File: src/rtl/mem_pkg.sv
// Shared definitions for the mem_nr1w memory: FSM state encoding and init-pattern helper.
package mem_pkg;

    localparam logic [1:0] ST_RESET_ENC = 2'd0;
    localparam logic [1:0] ST_INIT_ENC  = 2'd1;
    localparam logic [1:0] ST_READY_ENC = 2'd2;

    typedef enum logic [1:0] {
        ST_RESET = ST_RESET_ENC,
        ST_INIT  = ST_INIT_ENC,
        ST_READY = ST_READY_ENC
    } mem_state_t;

    // Init value of word idx before truncation to the word width.
    function automatic int unsigned init_word(input int unsigned strt,
                                              input int unsigned incr,
                                              input int unsigned idx);
        return strt + idx * incr;
    endfunction

endpackage

File: src/rtl/mem_nr1w_shift.sv
// Fixed-latency delay line; DELAY=0 is a plain wire.
module shift #(
    parameter int WIDTH = 1,
    parameter int DELAY = 0
) (
    input  logic             clk,
    input  logic             rst,
    input  logic [WIDTH-1:0] i_din,
    output logic [WIDTH-1:0] o_dout
);

    generate
        if (DELAY == 0) begin : g_comb
            logic w_unused_clkrst;
            assign w_unused_clkrst = clk ^ rst;
            assign o_dout = i_din;
        end else begin : g_pipe
            logic [WIDTH-1:0] r_pipe [DELAY];

            // Shift register, cleared on reset so no stale valids survive it.
            always_ff @(posedge clk) begin
                if (rst) begin
                    for (int i = 0; i < DELAY; i++) begin
                        r_pipe[i] <= '0;
                    end
                end else begin
                    r_pipe[0] <= i_din;
                    for (int i = 1; i < DELAY; i++) begin
                        r_pipe[i] <= r_pipe[i-1];
                    end
                end
            end

            assign o_dout = r_pipe[DELAY-1];
        end
    endgenerate

endmodule

File: src/rtl/mem_nr1w.sv
// N-read / 1-write memory with optional post-reset initialisation sweep,
// configurable read latency and optional write-to-read bypass.
module mem_nr1w
    import mem_pkg::*;
#(
    parameter int NUMADDR    = 8,
    parameter int BITADDR    = 3,
    parameter int BITDATA    = 1,
    parameter int NUMRDPT    = 2,
    parameter int SRAM_DELAY = 0,
    parameter int RSTINIT    = 0,
    parameter int RSTSTRT    = 0,
    parameter int RSTINCR    = 0,
    parameter int BYPASS     = 0
) (
    input  logic                       clk,
    input  logic                       rst,
    output logic                       ready,
    input  logic [NUMRDPT-1:0]         read,
    input  logic [NUMRDPT*BITADDR-1:0] rd_adr,
    output logic [NUMRDPT-1:0]         rd_vld,
    output logic [NUMRDPT*BITDATA-1:0] rd_dout,
    input  logic                       write,
    input  logic [BITADDR-1:0]         wr_adr,
    input  logic [BITDATA-1:0]         wr_din
);

    localparam logic [BITADDR-1:0] LAST_ADR = BITADDR'(NUMADDR - 1);

    mem_state_t           r_state;
    logic                 r_ready;
    logic [BITADDR-1:0]   r_init_cnt;
    logic [BITDATA-1:0]   r_mem [NUMADDR];

    logic                 w_accept;
    logic                 w_wr_ok;
    logic                 w_init_wr;
    logic [BITDATA-1:0]   w_init_data;

    // Requests are honoured only in READY and never in a reset cycle.
    assign w_accept    = r_ready & ~rst;
    assign w_wr_ok     = w_accept & write & (32'(wr_adr) < 32'(NUMADDR));
    assign w_init_wr   = (r_state == ST_INIT) & ~rst;
    assign w_init_data = BITDATA'(init_word($unsigned(RSTSTRT), $unsigned(RSTINCR),
                                            32'(r_init_cnt)));
    assign ready       = w_accept;

    // Control FSM: RESET -> (INIT sweep) -> READY; ready tracks the READY state.
    always_ff @(posedge clk) begin
        if (rst) begin
            r_state    <= ST_RESET;
            r_ready    <= 1'b0;
            r_init_cnt <= '0;
        end else begin
            case (r_state)
                ST_RESET: begin
                    r_init_cnt <= '0;
                    if (RSTINIT != 0) begin
                        r_state <= ST_INIT;
                        r_ready <= 1'b0;
                    end else begin
                        r_state <= ST_READY;
                        r_ready <= 1'b1;
                    end
                end
                ST_INIT: begin
                    if (r_init_cnt == LAST_ADR) begin
                        r_state    <= ST_READY;
                        r_ready    <= 1'b1;
                        r_init_cnt <= '0;
                    end else begin
                        r_init_cnt <= r_init_cnt + BITADDR'(1);
                    end
                end
                ST_READY: begin
                    r_ready <= 1'b1;
                end
                default: begin
                    r_state <= ST_RESET;
                    r_ready <= 1'b0;
                end
            endcase
        end
    end

    // Storage array; init sweep owns the write port while in INIT. No reset so it maps to SRAM.
    always_ff @(posedge clk) begin
        if (w_init_wr) begin
            r_mem[r_init_cnt] <= w_init_data;
        end else if (w_wr_ok) begin
            r_mem[wr_adr] <= wr_din;
        end
    end

    generate
        for (genvar k = 0; k < NUMRDPT; k++) begin : g_rd
            logic [BITADDR-1:0] w_adr;
            logic               w_vld;
            logic               w_in_range;
            logic               w_hit;
            logic [BITDATA-1:0] w_data;
            logic [BITDATA:0]   w_pipe_out;
            logic               w_out_vld;

            assign w_adr      = rd_adr[k*BITADDR +: BITADDR];
            assign w_vld      = w_accept & read[k];
            assign w_in_range = 32'(w_adr) < 32'(NUMADDR);
            assign w_hit      = (BYPASS != 0) & w_wr_ok & (wr_adr == w_adr);

            // Read data select: zero when idle or out of range, forwarded on a bypass hit.
            always_comb begin
                w_data = '0;
                if (w_vld & w_in_range) begin
                    w_data = w_hit ? wr_din : r_mem[w_adr];
                end
            end

            shift #(
                .WIDTH (BITDATA + 1),
                .DELAY (SRAM_DELAY)
            ) u_shift (
                .clk    (clk),
                .rst    (rst),
                .i_din  ({w_vld, w_data}),
                .o_dout (w_pipe_out)
            );

            assign w_out_vld                     = w_pipe_out[BITDATA] & ~rst;
            assign rd_vld[k]                     = w_out_vld;
            assign rd_dout[k*BITDATA +: BITDATA] = w_out_vld ? w_pipe_out[BITDATA-1:0] : '0;
        end
    endgenerate

endmodule

File: config.mk
export PLATFORM = ihp-sg13g2
export DESIGN_NAME = mem_nr1w
export DESIGN_NICKNAME = d
export VERILOG_FILES = /design/src/rtl/mem_pkg.sv /design/src/rtl/mem_nr1w_shift.sv /design/src/rtl/mem_nr1w.sv
export SDC_FILE = /design/constraint.sdc
export NUM_CORES = 1
export LEC_CHECK = 0
export BUFFER_PORTS_ARGS = -buffer_cell sg13g2_buf_4
export CAP_MARGIN = 20
export CORE_AREA = 20 20 83 86
export CTS_CLUSTER_DIAMETER = 30
export CTS_CLUSTER_SIZE = 5
export DETAILED_ROUTE_END_ITERATION = 6
export DIE_AREA = 0 0 103 106
export GPL_ROUTABILITY_DRIVEN = 0
export HOLD_SLACK_MARGIN = 0.1
export PLACE_DENSITY = 0.47
export SLEW_MARGIN = 30
export SYNTH_ARGS = -nofsm -noshare
export SYNTH_HDL_FRONTEND = slang
export SYNTH_SLANG_ARGS = --single-unit
File: constraint.sdc
create_clock -name clk -period 0.9 [get_ports clk]
set_input_delay 0.18 -clock clk [delete_from_list [all_inputs] [get_ports clk]]
set_output_delay 0.18 -clock clk [all_outputs]
set_load 0.03 [all_outputs]
==> results of run 1 <==
## metal layers
metal	share of wire (%)	routed length, microns	vias up	GRT usage, %
Metal5	0	0	-	0
Metal3	54	1100	4	5.33
Metal2	45	912	176	6.16
Metal1	-	-	251	-
Metal4	0.69	14	0	0
## cells by family (layout without fill, tap and decap cells)
kind of cell	count (synthesis)	after routing	share of synthesized area [%]
multiplexers	14	14	32.7
AND/OR/NAND/NOR	18	18	18.9
other	1	9	0.712
flip-flops	9	9	43.2
buffers and inverters	6	36	4.45
## worst max path at each step
stage	startpoint	end	slack [ns]	cells after the start
after floorplan	r_ready	rd_dout[0]	0.08	3
after global placement	rst	r_mem[2]	-0.08	6
after detailed placement	rst	r_mem[2]	-0.09	6
after CTS	r_mem[7]	rd_dout[0]	-0.13	4
after global routing	r_mem[7]	rd_dout[0]	-0.18	4
final	r_mem[7]	rd_dout[0]	-0.12	4
## repair_timing
| action | in CTS | in global routing |
|---|---|---|
| pin swaps | 1 | 2 |
| setup buffers | 6 | 1 |
| endpoints found under the setup margin | 10 | 12 |
| gates resized for setup | 9 | 4 |
## worst max-delay path: stages, from the launching register on
cell,delay (ns)
dfrbpq_2,0.20
mux4_1,0.19
mux2_1,0.12
and2_1,0.09
buf_8,0.09
## cell usage in the layout, fill, tap and decap left out
master,instances
buf_4,18
dfrbpq_2,8
and2_1,2
dfrbpq_1,1
nor4_2,2
inv_1,4
tiehi,9
nand2_1,1
buf_8,3
nand2b_1,2
buf_2,3
nand3b_1,1
nor2_2,1
nor3_1,6
nor2b_2,1
mux2_1,10
and2_2,2
buf_1,8
mux4_1,4
## power by group
group | total [mW] | internal (mW) | switching, mW
clock network | 0.151 | 0.0694 | 0.0815
registers | 0.569 | 0.563 | 0.00678
logic | 0.130 | 0.0850 | 0.0454
## sequential cells by signal, summed over array words and instances, names as in the netlist
signal,cells
r_mem,8
r_ready,1
## area by class of cell
class	count	area [sq um]	share of cell area, %
multi-input cells	32	533	35.7
clock inverters	1	5.44	0.365
clock buffers	3	27.2	1.82
inverters	3	16.3	1.09
tie cells	9	65.3	4.37
flip-flops and latches	9	455	30.5
repair buffers	29	390	26.1
==> impl_metrics.ini, run 1 <==
[outcome]
status = finished, violations left
violations = negative setup slack

[worst_setup_path]
reg2reg_depth = 5
r2r_setup_slack_ns = 0
crit_fanout = 3
startpoint_type = flop
timing.rr.end = r_mem[2]
cp_data_arrival_time_ns = 0.84
crit_type = flop to output port
end_kind = output port
cp.required_ns = 0.72
reg2reg_from = r_ready

[sta]
hold_violations = 0
fin_crit_ns = 1.02
maxSlewHeadroom_pct = 93.2
drv_fanout = 0
timing.hold.ws_ns = 0.230
max_clock_freq_mhz = 980
tns_ns = -0.227
tightest_slew_ns = 0.172
min_period_over_period_pct = 113
drv_slew = 0
finalSetupViolCount = 2
finalWorstSetupSlack_ns = -0.121
rsz0062_at_grt = true
fin_skew_ns = 0.000130

[clock_tree]
clockRootBuffer = buf_2
clock-sinks = 9
cts_made_buffers = 3
path_clk_slew_ns = 0.05
cts_tree = done
clk_latency_ns = 0.15
cts.path.max_buffers = 2
cts_htree_levels = 1
holdBufCountCts = 0

[drt]
postRouteAntennaNets = 0
drt_iter0_drc = 21
drc = 0
drt_wl_total_mm = 2.03
wl_per_cell_microns = 23.6
routed_via_density = 5.01
vias = 431
dr.pass1.iters = 3

[logic_synthesis]
yosysWarnings = 1
ys_seq_area_share_pct = 43.2
synthCells = 48
yosys-top-cells-area = dfrbpq_1 (43%), mux2_1 (18%), mux4_1 (15%)
synth-seq-cells = 9
yosysMostFrequentCell = mux2_1
synth_area_leader_cell = dfrbpq_1
synth_top_cells_by_count = mux2_1 (10), dfrbpq_1 (9), nor3_1 (6)
syn_area_per_cell_sq_um = 21.2
synth.distinct_cells = 15
yosys_most_used_dff = dfrbpq_1
synth_top_area_share_pct = 43.2
netlist_area_sq_um = 1020

[hold_path]
min_from = rst
hold_end = r_ready
hp-class = primary input to flop
whs_path_depth = 3

[pwr]
total_power_mw = 0.851
ir_worst_vdd_mv = 3.13
p_per_area_nw_per_um2 = 570
p_leak_nw = 153

[die]
design.core.area_sq_um = 3770
num_rows = 16
start_util_pct = 27.0
die_x_microns = 103
dieArea_sq_um = 10900
io_pins = 20
die_y_microns = 106
taps = 0

[layout]
final_area_sq_um = 1490
final_util_pct = 39.6
syn_to_final_growth_pct = 46.4
antenna_cells = 0
n_fill_cell = 236
final_cell_count_no_fill = 86
drive_above_1_share_pct = 44.2
fin_nets = 102

[flow_run]
maxCapViolCount = 0

[placed_design]
dp.cells = 75
place.port_buffers = 19
post-place-ws_ns = -0.0928
post-dp-hpwl_mm = 1.68
dpl_cell_area_sq_um = 1360

[grt]
grt_pass1_wl_mm = 3.27
overflow = 0
grt_pass1_vias = 530
antenna_found_initial = 0
grt.total_usage_pct = 2.85
grt_max_degree = 9
(Power assumes the default switching activity.)
==> run 2, diff against run 1 <==
--- a/config.mk
+++ b/config.mk
@@ -14,7 +14,7 @@
 export DIE_AREA = 0 0 103 106
 export GPL_ROUTABILITY_DRIVEN = 0
 export HOLD_SLACK_MARGIN = 0.1
-export PLACE_DENSITY = 0.47
+export PLACE_DENSITY = 0.56
 export SLEW_MARGIN = 30
 export SYNTH_ARGS = -nofsm -noshare
 export SYNTH_HDL_FRONTEND = slang
==> constraint.sdc (replaced) <==
create_clock -name clk -period 1 [get_ports clk]
set_input_delay 0.2 -clock clk [delete_from_list [all_inputs] [get_ports clk]]
set_output_delay 0.2 -clock clk [all_outputs]
set_load 0.03 [all_outputs]
==> impl_metrics.ini, run 2 (synthesis gave the netlist of run 1 again) <==
[pwr]
swShare_pct = 15.5
p_leak_nw = 154
power.switching_mw = 0.117
combPwrFrac_pct = 14.4
p_seq_share_pct = 67.7
p_clk_share_pct = 17.9
p_per_area_nw_per_um2 = 527
p_int_mw = 0.639
ir_worst_vdd_mv = 3.33

[grt]
grt.total_usage_pct = 2.52
overflow = 0
grt_pass1_wl_mm = 2.89
antenna_found_initial = 0
grt_pass1_vias = 477
grt_max_degree = 9

[clock_tree]
cts.path.max_buffers = 2
clk_latency_ns = 0.15
cts_made_buffers = 3
path_clk_slew_ns = 0.05
clock-sinks = 9
cts_tree = done
cts_htree_levels = 1
clockRootBuffer = buf_2

[layout]
final_area_sq_um = 1430
drive_above_1_share_pct = 43.9
antenna_cells = 0
n_fill_cell = 240
regMostFlops = r_mem
largest_register_ffs = 8
final_cell_mix = buf_4 (20), mux2_1 (10), tiehi (9)
final_common_cell = buf_4
syn_to_final_growth_pct = 40.6
reg_top3 = r_mem x8, r_ready x1
fin_nets = 98

[worst_setup_path]
crit_type = flop to output port
slowest_delay_ns = 0.20
cp_data_arrival_time_ns = 0.82
critPathSlowestCell = dfrbpq_2
crit_fanout = 3
end_kind = output port
cp.required_ns = 0.80
startpoint_type = flop
crit_chain = mux4_1, mux2_1, and2_1, buf_4

[sta]
max_clock_freq_mhz = 980
drv_fanout = 0
hold_violations = 0
fin_skew_ns = 0.00415
timing.hold.ws_ns = 0.169
min_period_over_period_pct = 102
fin_crit_ns = 1.02
tightest_slew_ns = 0.155
rsz0062_at_grt = true
finalWorstSetupSlack_ns = -0.0203
tns_ns = -0.0379
drv_slew = 0
finalSetupViolCount = 2
maxSlewHeadroom_pct = 93.8

[placed_design]
place.port_buffers = 19
post-place-ws_ns = -0.0106
post-dp-hpwl_mm = 1.54
dpl_cell_area_sq_um = 1350

[die]
die_y_microns = 106
dieArea_sq_um = 10900
io_pins = 20
taps = 0
start_util_pct = 27.0
design.core.area_sq_um = 3770
die_x_microns = 103
num_rows = 16

[outcome]
violations = negative setup slack
status = finished, violations left

[drt]
dr.pass1.iters = 2
vias = 422
postRouteAntennaNets = 0
drt_wl_total_mm = 1.79
wl_per_cell_microns = 21.8
drc = 0
routed_via_density = 5.15
drt_iter0_drc = 10

[flow_run]
maxCapViolCount = 0

[hold_path]
hp-class = primary input to flop
==> run 2: layout make-up <==
cell class              count  area [sq um]  area share, %
tie cells                   9          65.3           4.56
clock inverters             1          5.44          0.380
flip-flops and latches      9           454           31.6
repair buffers             25           328           22.9
clock buffers               3          27.2           1.90
multi-input cells          32           537           37.5
inverters                   3          16.3           1.14
==> run 2: layer usage <==
metal,up-vias,routed length [microns],track usage (%)
Metal4,0,0,0
Metal1,242,-,-
Metal5,-,0,0
Metal2,180,841,5.56
Metal3,0,943,4.64
==> run 2: timing repair <==
item,CTS,global route
hold buffers,0,0
endpoints found under the setup margin,2,5
setup buffers,3,1
hold endpoints to repair,0,0
pin swaps,0,3
resized for setup,8,2
==> run 2: stage by stage <==
| step | utilization, % | power [mW] | std cells |
|---|---|---|---|
| 2_1_floorplan | - | 0.570 | 56 |
| 3_3_place_gp | 35.7 | 0.620 | 74 |
| 3_5_place_dp | 35.7 | 0.621 | 74 |
| 4_1_cts | 37.5 | 0.760 | 81 |
| 5_1_grt | 38.0 | 0.780 | 82 |
| 6_report | 38.0 | 0.756 | 82 |
==> run 2: final timing paths <==
kind / startpoint / endpoint / slack (ns) / cells past startpoint
hold / removal: rst / r_ready / 0.17 / 2
hold reg to reg: r_mem[1] / r_mem[1] / 0.33 / 1
setup / recovery: r_mem[7] / rd_dout[1] / -0.02 / 4
setup reg to reg: r_ready / r_mem[0] / 0.08 / 5
==> run 2: power by group through the flow <==
stage / sequential [mW] / clock, mW / combinational, mW
after detailed placement: 0.517 / 0 / 0.104
after global routing: 0.513 / 0.150 / 0.117
final: 0.512 / 0.135 / 0.109
after global placement: 0.517 / 0 / 0.103
after CTS: 0.512 / 0.140 / 0.108
after floorplan: 0.514 / 0 / 0.0555
==> run 2: critical path: cells and delay by family (launching register included) <==
kind / cells / cell delay [ns]
buf+inv: 1 / 0.09
flops: 1 / 0.20
simple gates: 1 / 0.07
mux: 2 / 0.31
==> run 3, diff against run 2 <==
--- a/config.mk
+++ b/config.mk
@@ -5,6 +5,7 @@
 export SDC_FILE = /design/constraint.sdc
 export NUM_CORES = 1
 export LEC_CHECK = 0
+export ABC_AREA = 1
 export BUFFER_PORTS_ARGS = -buffer_cell sg13g2_buf_4
 export CAP_MARGIN = 20
 export CORE_AREA = 20 20 83 86
@@ -12,9 +13,8 @@
 export CTS_CLUSTER_SIZE = 5
 export DETAILED_ROUTE_END_ITERATION = 6
 export DIE_AREA = 0 0 103 106
-export GPL_ROUTABILITY_DRIVEN = 0
 export HOLD_SLACK_MARGIN = 0.1
-export PLACE_DENSITY = 0.56
+export PLACE_DENSITY = 0.61
 export SLEW_MARGIN = 30
 export SYNTH_ARGS = -nofsm -noshare
 export SYNTH_HDL_FRONTEND = slang
==> impl_metrics.ini, run 3 <==
[drt]
drt_iter0_drc = 40
routed_via_density = 4.65
dr.pass1.iters = 4
wl_per_cell_microns = 17.1
drt_wl_total_mm = 2.52
drc = 0
postRouteAntennaNets = 0
vias = 684

[logic_synthesis]
yosysWarnings = 1
yosysMostFrequentCell = nand2_1
synth_top_cells_by_count = nand2_1 (42), nand3_1 (17), inv_1 (15)
ys_seq_area_share_pct = 36.7
synth-seq-cells = 9
yosys_most_used_dff = dfrbpq_1
netlist_area_sq_um = 1200
synthCells = 104
synth.distinct_cells = 13
syn_area_per_cell_sq_um = 11.5
yosys-top-cells-area = dfrbpq_1 (37%), nand2_1 (25%), nand3_1 (13%)
synth_area_leader_cell = dfrbpq_1
synth_top_area_share_pct = 36.7

[die]
design.core.area_sq_um = 3770
start_util_pct = 31.8
num_rows = 16
io_pins = 20
taps = 0
dieArea_sq_um = 10900
die_x_microns = 103
die_y_microns = 106

[flow_run]
maxCapViolCount = 0

[clock_tree]
cts_made_buffers = 3
cts_htree_levels = 1
path_clk_slew_ns = 0.05
cts.path.max_buffers = 2
clk_latency_ns = 0.16
clock-sinks = 9
cts_tree = done
clockRootBuffer = buf_2

[placed_design]
place.gp.congestion = 0.519
place.port_buffers = 19
post-place-ws_ns = 0.0278
post-dp-hpwl_mm = 2.06
dp.cells = 130

[worst_setup_path]
reg2reg_depth = 6
end_kind = output port
startpoint_type = flop
cp_data_arrival_time_ns = 0.79
timing.rr.end = r_mem[5]
reg2reg_from = r_ready
crit_fanout = 2
r2r_setup_slack_ns = 0.10
crit_type = flop to output port
cp.required_ns = 0.80

[sta]
drv_slew = 0
finalWorstSetupSlack_ns = 0.0147
timing.hold.ws_ns = 0.165
rsz0062_at_grt = true
tightest_slew_ns = 0.162
finalSetupViolCount = 0
tns_ns = 0
max_clock_freq_mhz = 1010
drv_fanout = 0
maxSlewHeadroom_pct = 93.5
fin_skew_ns = 0.00287
min_period_over_period_pct = 98.5
hold_violations = 0
fin_crit_ns = 0.985

[hold_path]
hold_end = r_ready
whs_path_depth = 2
hp-class = primary input to flop
min_from = rst

[layout]
fin_nets = 163
antenna_cells = 0
drive_above_1_share_pct = 29.3
largest_register_ffs = 8
final_common_cell = nand2_1
final_cell_mix = nand2_1 (38), nand3_1 (17), buf_4 (16)
final_cell_count_no_fill = 147
reg_top3 = r_mem x8, r_ready x1
regMostFlops = r_mem
syn_to_final_growth_pct = 44.9
n_fill_cell = 255

[outcome]
status = completed

[grt]
grt_pass1_vias = 682
grt_max_degree = 9
grt.total_usage_pct = 3.43
antenna_found_initial = 0
overflow = 0
grt_pass1_wl_mm = 4.02

[pwr]
total_power_mw = 0.788
p_leak_nw = 134
ir_worst_vdd_mv = 3.70
p_per_area_nw_per_um2 = 453
run 3: cell types whose count changed after synthesis, sizes merged, moves of 4 or more:
cell,previous run,this run
nand2,1,42
nand3,0,17
inv,3,16
mux2,10,0
mux4,4,0
nor2b,1,5
run 3: worst max-delay path by stage:
| stage | start | to | slack (ns) | cells past startpoint |
|---|---|---|---|---|
| finish | r_mem[1] | rd_dout[1] | 0.01 | 6 |
| global route | r_mem[1] | rd_dout[0] | -0.09 | 6 |
| CTS | r_mem[5] | rd_dout[1] | 0.006 | 6 |
| detailed placement | rd_adr[5] | rd_dout[1] | 0.03 | 7 |
| global placement | rd_adr[5] | rd_dout[1] | 0.05 | 7 |
| floorplan | r_ready | rd_dout[0] | 0.07 | 5 |
run 3: what timing repair did:
| action | 4_1_cts | 5_1_grt |
|---|---|---|
| gates resized for setup | 8 | 11 |
| hold buffers | 0 | 0 |
| pin swaps | 4 | 7 |
| setup endpoints to repair | 2 | 8 |
| setup buffers | 9 | 4 |
run 3: layer usage:
metal   vias up  part of all wire, %  routed length [microns]  GRT usage [%]
Metal5        -                    0                        0              0
Metal4        0                  1.1                       28              0
Metal3        8                   42                     1060           5.53
Metal2      273                   57                     1430           8.64
Metal1      403                    -                        -              -
run 3: power breakdown:
part / internal [mW] / switching (mW) / total (mW)
combinational: 0.0737 / 0.0664 / 0.140
clock: 0.0625 / 0.0768 / 0.139
sequential: 0.503 / 0.00515 / 0.508
run 3: stage by stage:
step	util, %	area (sq um)
after global placement	40.6	1530
after global routing	46.1	1740
after floorplan	-	1260
after CTS	44.1	1660
final	46.1	1740
after detailed placement	40.6	1530
run 3: worst max-delay path, cell delays in order (launching register included):
cell,delay (ns)
dfrbpq_2,0.21
inv_4,0.03
nand2_2,0.03
nand3_1,0.09
nand3b_1,0.06
nor2b_2,0.12
buf_8,0.09
run 3: kinds of logic (layout without fill, tap and decap cells):
| group | Yosys count | in the layout | synth area share [%] |
|---|---|---|---|
| buffers and inverters | 19 | 54 | 9.52 |
| DFF | 9 | 9 | 36.7 |
| other | 1 | 9 | 0.604 |
| and+or+nand+nor | 75 | 75 | 53.2 |
run 3: cell type report:
type | count | area (sq um) | area share (%)
multi-input combinational | 75 | 666 | 38.3
sequential | 9 | 446 | 25.7
timing repair buffer | 34 | 428 | 24.6
inverter | 16 | 102 | 5.84
tie | 9 | 65.3 | 3.75
clock buffer | 3 | 27.2 | 1.56
clock inverter | 1 | 5.44 | 0.313
